### config.mk
export PLATFORM = ihp-sg13g2
export DESIGN_NAME = ram_loader
export DESIGN_NICKNAME = d
export VERILOG_FILES = /design/src/rtl/ram_loader.sv
export SDC_FILE = /design/constraint.sdc
export NUM_CORES = 1
export LEC_CHECK = 0
export BUFFER_PORTS_ARGS = -buffer_cell sg13g2_buf_4
export CAP_MARGIN = 10
export CORE_MARGIN = 20
export CORE_UTILIZATION = 54
export CTS_CLUSTER_SIZE = 6
export DETAILED_ROUTE_END_ITERATION = 16
export GPL_TIMING_DRIVEN = 0
export PLACE_DENSITY = 0.81
export REMOVE_ABC_BUFFERS = 1
export SYNTH_ARGS = -nofsm -noshare
export SYNTH_HDL_FRONTEND = slang
export SYNTH_SLANG_ARGS = --single-unit
### constraint.sdc
create_clock -name CLK -period 1.23 [get_ports CLK]
set_input_delay 0.1845 -clock CLK [delete_from_list [all_inputs] [get_ports CLK]]
set_output_delay 0.1845 -clock CLK [all_outputs]
set_load 0.1 [all_outputs]
### src/rtl/ram_loader.sv
// Program-image loader: accepts a byte stream and writes it into a 16-word RAM,
// one byte per write cycle. It keeps a running modulo-256 checksum of the
// bytes written.
module ram_loader #(
  parameter int WORDS = 16
) (
  input  logic       CLK,
  input  logic       RESETn,
  input  logic       START,
  input  logic       ABORT,
  input  logic [7:0] BYTE_IN,
  input  logic       BYTE_VALID,
  output logic       BYTE_READY,
  output logic [3:0] LOAD_ADDR,
  output logic [7:0] LOAD_DATA,
  output logic       LOAD_RI,
  output logic       BUSY,
  output logic       DONE,
  output logic [7:0] CHECKSUM
);

  localparam logic [3:0] LAST_ADDR = 4'(WORDS - 1);

  typedef enum logic [1:0] {
    IDLE,
    RECV,
    WRITE,
    FINISHED
  } state_t;

  state_t     state, state_next;
  logic [3:0] count, count_next;
  logic [7:0] data, data_next;
  logic [7:0] sum, sum_next;

  // State and datapath registers; reset clears everything immediately
  always_ff @(posedge CLK or negedge RESETn) begin
    if (!RESETn) begin
      state <= IDLE;
      count <= '0;
      data  <= '0;
      sum   <= '0;
    end else begin
      state <= state_next;
      count <= count_next;
      data  <= data_next;
      sum   <= sum_next;
    end
  end

  // Next-state and datapath update; ABORT takes priority over START and bytes
  always_comb begin
    state_next = state;
    count_next = count;
    data_next  = data;
    sum_next   = sum;
    unique case (state)
      IDLE, FINISHED: begin
        if (START && !ABORT) begin
          state_next = RECV;
          count_next = '0;
          sum_next   = '0;
        end
      end
      RECV: begin
        if (ABORT) begin
          state_next = IDLE;
        end else if (BYTE_VALID) begin
          data_next  = BYTE_IN;
          state_next = WRITE;
        end
      end
      WRITE: begin
        if (ABORT) begin
          state_next = IDLE;
        end else begin
          sum_next = sum + data;
          if (count == LAST_ADDR) begin
            state_next = FINISHED;
          end else begin
            count_next = count + 4'd1;
            state_next = RECV;
          end
        end
      end
      default: state_next = IDLE;
    endcase
  end

  // Outputs decoded from registered state; LOAD_RI depends only on state and ABORT
  always_comb begin
    BYTE_READY = (state == RECV);
    BUSY       = (state == RECV) || (state == WRITE);
    DONE       = (state == FINISHED);
    LOAD_RI    = (state == WRITE) && !ABORT;
    LOAD_ADDR  = count;
    LOAD_DATA  = data;
    CHECKSUM   = sum;
  end

endmodule
==> impl_metrics.yaml, run 1 <==
drt:
  drt_iter0_drc: 108
  dr_total_vias: 1329
  dr.pass1.iters: 4
  postRouteAntennaNets: 0
  wl_per_cell_um: 26.04
  wl_mm: 5.521
  drc: 0
  routed_via_density: 6.269
floorplanning:
  io_pins: 37
  rows: 16
  dieArea_sq_um: 11380
  taps: 0
  start_util: 0.5996
  fp.dieW_um: 106.7
  core_region_area_sq_um: 4006
  die-height_um: 106.7
cells_and_area:
  antenna_cells: 0
  layout-drive-gt1-share: 0.2689
  final_nets: 225
  finalNonFillerCells: 212
  layout_commonest_cell: "buf_4"
  area_growth_pct: 29.83
  fin_util: 0.7785
  final_cell_mix: "buf_4, buf_1, dfrbpq_1, nand2_1, o21ai_1"
worst_setup_path:
  path_delay_family: "simple AND/OR/NAND/NOR gates"
  cp_data_required_time_ns: 1.31
  critPathLaunch: "LOAD_DATA[1]$_DFFE_PN0P_"
  critical_path_class: "reg2reg"
  r2r-start: "LOAD_DATA[1]$_DFFE_PN0P_"
  path_buf_inv: 0
  crit_chain: "a22oi_1 > or3_1 > nand3_1 > a221oi_1 > nor3_1 > mux2_1 > nand3_1"
  cpPeakStageDelay_ns: 0.22
  critPathMaxFanout: 4
  cp-end-kind: "register"
  cpMaxStageDelayCell: "dfrbpq_2"
  start_kind: "register"
  crit_top_cell: "nand3_1"
  cp.arrival_ns: 1.28
synth:
  syn_avg_cell_area_sq_um: 15.70
  synth_cells: 153
  synth_warnings: 1
  ys_seq_elements: 22
  synth_ff_type: "dfrbpq_1"
  synth_cell_types: 28
  ys_seq_area_frac: 0.4487
  netlist_area_sq_um: 2402
grt:
  gr-usage-all-layers: 0.06882
  grt_pass1_wl_mm: 8.301
  grt_pass1_vias: 1257
  overflow: 0
  grt_start_max_net_pins: 9
  antenna_found_initial: 0
sta:
  drv_fanout: 0
  clock_skew_ns: 0.01073
  max_slew_margin: 0.8192
  max_freq_ghz: 0.8297
  tightestPinTransition_ns: 0.4533
  hold_viol: 0
  setup_viol_count_final: 0
  fin_ws_ns: 0.02471
  finalCritPeriodShare: 0.9799
  slew_viol_final: 0
  period_needed_ns: 1.205
worst_hold_path:
  min_from: "BYTE_IN[0]"
  hold_path_class: "in2reg"
clocking:
  h-tree-depth: 2
  worstSkewPairLatency_ns: 0.21
  clockRootBuffer: "buf_2"
  cts_num_sinks: 22
  cts_tree: "built"
  clock_path_buffers: 2
  clk_pin_slew_ns: 0.07
  cts_buffers: 5
  cts_hold_buf: 0
run_status:
  status: "complete, no violations"
placed_design:
  port_buffers: 36
  dp_hpwl_mm: 3.989
  gp_congestion: 0.5085
  place_inst: 192
  post-place-ws_ns: -0.2794
power_and_ir_drop:
  power_density_nw_per_um2: 817.2
  vdd_drop_max_mv: 5.444
  power.leakage_nw: 79.15
run:
  max_cap_violations: 0
metal layers:
| layer | wire length (um) | GRT usage | vias to the layer above |
|---|---|---|---|
| Metal1 | - | - | 671 |
| Metal2 | 2972 | 0.1885 | 606 |
| Metal3 | 2264 | 0.09702 | 52 |
| Metal4 | 284 | 0.001741 | 0 |
| Metal5 | 0 | 0 | - |
kinds of logic (layout without fill, tap and decap cells):
group / after synthesis / in the layout / synth area share
AO/OA/AOI/OAI: 34 / 34 / 0.1487
multiplexers: 10 / 10 / 0.07553
AND/OR/NAND/NOR: 69 / 69 / 0.2515
flip-flops: 22 / 22 / 0.4487
buffers and inverters: 13 / 72 / 0.04532
XOR/XNOR: 5 / 5 / 0.03021
report_power, final:
group | internal (mW) | switching, mW
clock network | 0.0863 | 0.161
registers | 1.14 | 0.129
logic | 0.341 | 0.690
total | 1.57 | 0.980
final timing paths:
kind,end,slack (ns),cells past startpoint
min in group asynchronous,LOAD_DATA[3]$_DFFE_PN0P_,0.39,2
worst max-delay path,CHECKSUM[7]$_DFFE_PN0P_,0.02,7
worst min-delay path,LOAD_DATA[0]$_DFFE_PN0P_,0.16,2
worst min register to register,LOAD_ADDR[2]$_DFFE_PN0P_,0.32,2
max in group asynchronous,LOAD_ADDR[1]$_DFFE_PN0P_,0.52,3
worst max register to register,CHECKSUM[7]$_DFFE_PN0P_,0.02,7
sequential cells by signal, indices dropped and copies added, names as in the netlist:
| signal | cells |
|---|---|
| CHECKSUM | 8 |
| LOAD_DATA | 8 |
| LOAD_ADDR | 4 |
| state | 2 |
what timing repair did:
action                     CTS  global route
pin swaps                    3             6
setup buffers                3            11
gates resized for setup      6            10
setup endpoints to repair    5            10
through the flow:
stage	setup TNS (ns)	hold slack (ns)	total power, mW	cell area, sq um
CTS	0	0.1573	2.502	3014
detailed placement	-0.7217	0.3027	2.258	2921
floorplan	-0.8311	0.2635	1.973	2348
global route	-0.6611	0.1427	2.641	3119
global placement	0	0.2942	2.225	2870
finish	0	0.1612	2.549	3119
area by class of cell:
type	instances	area (sq um)
inverters	9	54.43
fillers	167	887.2
clock buffers	5	45.36
multi-input cells	118	1225
flip-flops and latches	22	1090
clock inverters	2	10.89
repair buffers	56	693.1
Yosys cell counts, types with 2 or more instances:
master,count,area share
or2_1,9,0.034
nor2b_1,2,0.0076
a21oi_1,6,0.023
o21ai_1,14,0.053
and2_1,3,0.011
nand3b_1,4,0.021
nand2_1,16,0.048
dfrbpq_1,22,0.45
mux2_1,10,0.076
inv_1,8,0.018
nor3_1,9,0.034
a21o_1,5,0.026
xnor2_1,4,0.024
nand3_1,6,0.023
a22oi_1,5,0.023
nand2b_1,2,0.0076
nor2_1,14,0.042
a221oi_1,4,0.024
(Power assumes the default switching activity.)
==> inputs of run 2 (changes only) <==
Settings changed: BUFFER_PORTS_ARGS -buffer_cell sg13g2_buf_4 to -buffer_cell sg13g2_buf_2, RECOVER_POWER from default to 50.
==> impl_metrics.yaml, run 2 (same netlist as run 1, synthesis figures left out) <==
worst_setup_path:
  crit_top_cell: "nand3_1"
  cp.arrival_ns: 1.30
  critPathMaxFanout: 4
  path_buf_inv: 0
  path_delay_family: "simple AND/OR/NAND/NOR gates"
  critical_path_class: "reg2reg"
  cp-end-kind: "register"
  cpPeakStageDelay_ns: 0.25
  r2r-start: "CHECKSUM[1]$_DFFE_PN0P_"
  cpMaxStageDelayCell: "a221oi_1"
  crit_chain: "a22oi_1 > or3_1 > nand3_1 > a221oi_1 > nor3_2 > mux2_1 > nand3_1"
  cp_data_required_time_ns: 1.31
  r2r_end: "CHECKSUM[7]$_DFFE_PN0P_"
  start_kind: "register"
  reg2reg_slack_ns: 0.01
  worstRegToRegCells: 7
worst_hold_path:
  min_from: "BYTE_IN[2]"
  holdPathStages: 2
  hold_path_class: "in2reg"
  whs_endpoint: "LOAD_DATA[2]$_DFFE_PN0P_"
grt:
  grt_start_max_net_pins: 9
  grt_pass1_vias: 1220
  grt_pass1_wl_mm: 7.963
  antenna_found_initial: 0
  overflow: 0
  gr-usage-all-layers: 0.06657
sta:
  finalCritPeriodShare: 0.9905
  grt_setup_unrepaired: "yes"
  hold_viol: 0
  period_needed_ns: 1.218
  setup_viol_count_final: 0
  slew_viol_final: 0
  tightestPinTransition_ns: 0.4248
  max_freq_ghz: 0.8208
  max_slew_margin: 0.8306
  clock_skew_ns: 0.006679
  drv_fanout: 0
clocking:
  worstSkewPairLatency_ns: 0.20
  clockRootBuffer: "buf_2"
  clock_path_buffers: 2
  cts_tree: "built"
  cts_hold_buf: 0
  cts_num_sinks: 22
  h-tree-depth: 2
  clk_pin_slew_ns: 0.07
  cts_buffers: 5
power_and_ir_drop:
  vdd_drop_max_mv: 5.552
  power_mw: 2.484
  power.leakage_nw: 83.29
  p_sw_mw: 0.9744
  p_comb_frac: 0.395
  power_density_nw_per_um2: 829.2
  power.internal_mw: 1.510
  swShare: 0.3923
  seqPwrFrac: 0.507
  p_clk_frac: 0.098
floorplanning:
  die-height_um: 106.7
  core_region_area_sq_um: 4006
  start_util: 0.5996
  taps: 0
  fp.dieW_um: 106.7
  rows: 16
  io_pins: 37
  dieArea_sq_um: 11380
cells_and_area:
  fin_util: 0.7477
  final_nets: 232
  layout-drive-gt1-share: 0.2420
  final_cell_mix: "buf_2, buf_1, dfrbpq_1, nand2_1"
  area_growth_pct: 24.70
  layout_commonest_cell: "buf_2"
  antenna_cells: 0
drt:
  dr.pass1.iters: 4
  drc: 0
  dr_wl_metal4_um: 426
  wl_per_cell_um: 24.85
  wl_metal3_mm: 2.269
  routed_via_density: 6.237
  dr_total_vias: 1366
  postRouteAntennaNets: 0
  wl_mm: 5.442
  drt-metal2-wl_mm: 2.745
  drt_iter0_drc: 91
placed_design:
  gp_congestion: 0.5105
  dp_hpwl_mm: 3.881
  port_buffers: 36
run_status:
  status: "complete, no violations"
run:
  max_cap_violations: 0
## run 2: cell types whose count changed in the layout (fill, tap and decap cells not counted)
cell	change
dfrbpq_1	+2
buf_1	+9
dfrbpq_2	-2
buf_4	-34
buf_2	+31
nor3_2	+1
nor3_1	-1
buf_8	+1
nor2_2	-1
nor2_1	+1
## run 2: metrics by stage
step	setup TNS [ns]	area (sq um)	worst slack (ns)	hold slack, ns	instances
final	0	2996	0.01172	0.1645	219
after detailed placement	-0.6570	2725	-0.2354	0.3027	192
after global routing	-0.1065	2996	-0.08034	0.1340	219
after floorplan	-0.8311	2348	-0.2281	0.2635	149
after global placement	0	2674	0.04239	0.2900	185
after CTS	0	2812	0.0001203	0.1588	200
## run 2: how the worst max path moves through the flow
stage / start / to / slack [ns] / depth (start not counted)
finish: CHECKSUM[1]$_DFFE_PN0P_ / CHECKSUM[7]$_DFFE_PN0P_ / 0.01 / 7
floorplan: LOAD_DATA[1]$_DFFE_PN0P_ / CHECKSUM[7]$_DFFE_PN0P_ / -0.23 / 7
CTS: LOAD_DATA[0]$_DFFE_PN0P_ / CHECKSUM[7]$_DFFE_PN0P_ / 0.0001 / 7
detailed placement: state[0]$_DFFE_PN0P_ / LOAD_RI / -0.24 / 6
global placement: LOAD_DATA[0]$_DFFE_PN0P_ / CHECKSUM[7]$_DFFE_PN0P_ / 0.04 / 7
global route: LOAD_DATA[0]$_DFFE_PN0P_ / CHECKSUM[7]$_DFFE_PN0P_ / -0.08 / 7
## run 2: power by group through the flow
stage               Combinational (mW)  Clock, mW  Sequential (mW)
CTS                              0.908      0.248             1.26
detailed placement               0.901          0             1.28
floorplan                        0.300          0             1.67
global route                      1.03      0.282             1.27
global placement                 0.882          0             1.27
finish                           0.980      0.245             1.26
## run 2: metal layers
layer,vias to the layer above,GRT usage,share of wire
Metal1,682,-,-
Metal5,-,0,0
Metal2,611,0.1768,0.50
Metal4,0,0.0004354,0.078
Metal3,73,0.09898,0.42
## run 2: layout make-up
| type | count | area (sq um) |
|---|---|---|
| Multi-Input combinational cell | 118 | 1228 |
| Sequential cell | 22 | 1087 |
| Timing Repair Buffer | 63 | 569.7 |
| Clock buffer | 5 | 45.36 |
| Fill cell | 180 | 1011 |
| Inverter | 9 | 54.43 |
| Clock inverter | 2 | 10.89 |
## run 2: what timing repair did
item | CTS | global route
gates resized for setup | 5 | 11
setup endpoints to repair | 3 | 19
gates cloned | 0 | 0
pin swaps | 2 | 8
setup buffers | 2 | 19
## run 2: worst register-to-register path: stages (launching register included)
cell and delay, ns:
dfrbpq_2 0.21, a22oi_1 0.10, or3_1 0.12, nand3_1 0.11
a221oi_1 0.25, nor3_2 0.08, mux2_1 0.14, nand3_1 0.07
==> inputs of run 3 (changes only) <==
Clock period 1.23 ns to 1.18 ns, I/O delays scaled along.
==> impl_metrics.yaml, run 3 (same netlist as run 1, synthesis figures left out) <==
run_status:
  status: "finished, violations left"
  violations: "setup timing"
clocking:
  clock_path_buffers: 2
  cts_hold_buf: 0
  worstSkewPairLatency_ns: 0.21
  clk_pin_slew_ns: 0.07
  cts_tree: "built"
  cts_num_sinks: 22
  cts_buffers: 5
  h-tree-depth: 2
  clockRootBuffer: "buf_2"
floorplanning:
  start_util: 0.5996
  io_pins: 37
  core_region_area_sq_um: 4006
  dieArea_sq_um: 11380
  fp.dieW_um: 106.7
  taps: 0
  die-height_um: 106.7
  rows: 16
power_and_ir_drop:
  swShare: 0.3926
  p_comb_frac: 0.397
  p_sw_mw: 1.023
  power_density_nw_per_um2: 853.8
  vdd_drop_max_mv: 5.330
  power.internal_mw: 1.583
  p_clk_frac: 0.099
  power.leakage_nw: 82.32
  seqPwrFrac: 0.504
cells_and_area:
  final_nets: 234
  multi_input_comb_area_sq_um: 1232
  antenna_cells: 0
  fillers: 175
  layout_commonest_cell: "buf_2"
  regArea_sq_um: 1089
  final_cell_mix: "buf_2, buf_1, dfrbpq_1"
  area_growth_pct: 27.04
  layout-drive-gt1-share: 0.2624
sta:
  grt_setup_unrepaired: "yes"
  fin_ws_ns: -0.005724
  drv_fanout: 0
  max_slew_margin: 0.8967
  tightestPinTransition_ns: 0.2590
  max_freq_ghz: 0.8434
  hold_ws_ns: 0.1553
  hold_viol: 0
  setup_viol_count_final: 1
  finalCritPeriodShare: 1.005
  period_needed_ns: 1.186
  slew_viol_final: 0
  clock_skew_ns: 0.009930
placed_design:
  post-place-ws_ns: -0.2849
  gp_congestion: 0.5105
  port_buffers: 36
  dp_hpwl_mm: 3.881
grt:
  gr-usage-all-layers: 0.06741
  grt_util_metal4: 0.001741
  grt_start_max_net_pins: 9
  grt_use_metal2: 0.1746
  grt_pass1_vias: 1232
  antenna_found_initial: 0
  grt_pass1_wl_mm: 8.049
  globalRoute.busiestLayer: "Metal2"
  metal3_usage: 0.1026
  overflow: 0
drt:
  dr.pass1.iters: 4
  wl_mm: 5.628
  drt_iter0_drc: 126
  dr_total_vias: 1373
  postRouteAntennaNets: 0
  drc: 0
  wl_per_cell_um: 25.47
  routed_via_density: 6.213
worst_setup_path:
  cp.arrival_ns: 1.27
  cp-end-kind: "register"
  critical_path_class: "reg2reg"
  cp_data_required_time_ns: 1.26
  start_kind: "register"
  critPathMaxFanout: 5
run:
  max_cap_violations: 0
worst_hold_path:
  hold_path_class: "in2reg"
==> run 3: cell count changes in the layout (fill, tap and decap cells not counted) <==
| cell | delta |
|---|---|
| buf_2 | +3 |
| nand2_1 | -1 |
| nand2_2 | +1 |
| dfrbpq_2 | +1 |
| dfrbpq_1 | -1 |
| buf_4 | -1 |
| buf_1 | -1 |
| buf_16 | +1 |
==> run 3: worst paths after layout <==
kind / from / end / slack [ns] / cells after the start
max in group asynchronous: RESETn / LOAD_DATA[6]$_DFFE_PN0P_ / 0.49 / 3
worst min register to register: LOAD_ADDR[2]$_DFFE_PN0P_ / LOAD_ADDR[2]$_DFFE_PN0P_ / 0.31 / 2
worst max-delay path: LOAD_DATA[0]$_DFFE_PN0P_ / CHECKSUM[7]$_DFFE_PN0P_ / -0.006 / 7
worst max register to register: LOAD_DATA[0]$_DFFE_PN0P_ / CHECKSUM[7]$_DFFE_PN0P_ / -0.006 / 7
min in group asynchronous: RESETn / LOAD_DATA[2]$_DFFE_PN0P_ / 0.37 / 2
worst min-delay path: BYTE_IN[2] / LOAD_DATA[2]$_DFFE_PN0P_ / 0.16 / 2
==> run 3: repair_timing <==
| item | in CTS | in global routing |
|---|---|---|
| setup endpoints to repair | 7 | 21 |
| pin swaps | 3 | 11 |
| setup buffers | 3 | 21 |
| gates resized for setup | 8 | 12 |
==> run 3: metal layers <==
layer   up-vias  routed length (um)  share of wire
Metal5        -                   0              0
Metal4        0                 351          0.062
Metal3       55                2367           0.42
Metal2      632                2909           0.52
Metal1      686                   -              -
==> run 3: power by group through the flow <==
stage	combinational (mW)	sequential [mW]	clock, mW
floorplan	0.313	1.74	0
global placement	0.919	1.32	0
detailed placement	0.939	1.33	0
CTS	0.952	1.31	0.259
global route	1.09	1.33	0.295
finish	1.03	1.31	0.257
==> run 3: critical path: stages, from the launching register on <==
cell,delay [ns]
dfrbpq_2,0.22
a22oi_1,0.11
or3_1,0.12
nand3_1,0.10
a221oi_1,0.22
nor3_2,0.07
mux2_1,0.14
nand3_1,0.07
==> run 3: cell type report <==
class,instances,area share
Sequential cell,22,0.3567
Timing Repair Buffer,65,0.2033
Clock buffer,5,0.01486
Multi-Input combinational cell,118,0.4037
Clock inverter,2,0.003567
Inverter,9,0.01784
==> run 3: stage by stage <==
step	setup TNS, ns	utilization	power, mW	std cells	cell area, sq um
after CTS	0	0.7056	2.526	201	2827
after global placement	-0.007611	0.6676	2.239	185	2674
after floorplan	-1.108	-	2.056	149	2348
final	-0.005724	0.7618	2.606	221	3052
after global routing	-0.2473	0.7618	2.710	221	3052
after detailed placement	-0.8018	0.6803	2.271	192	2725
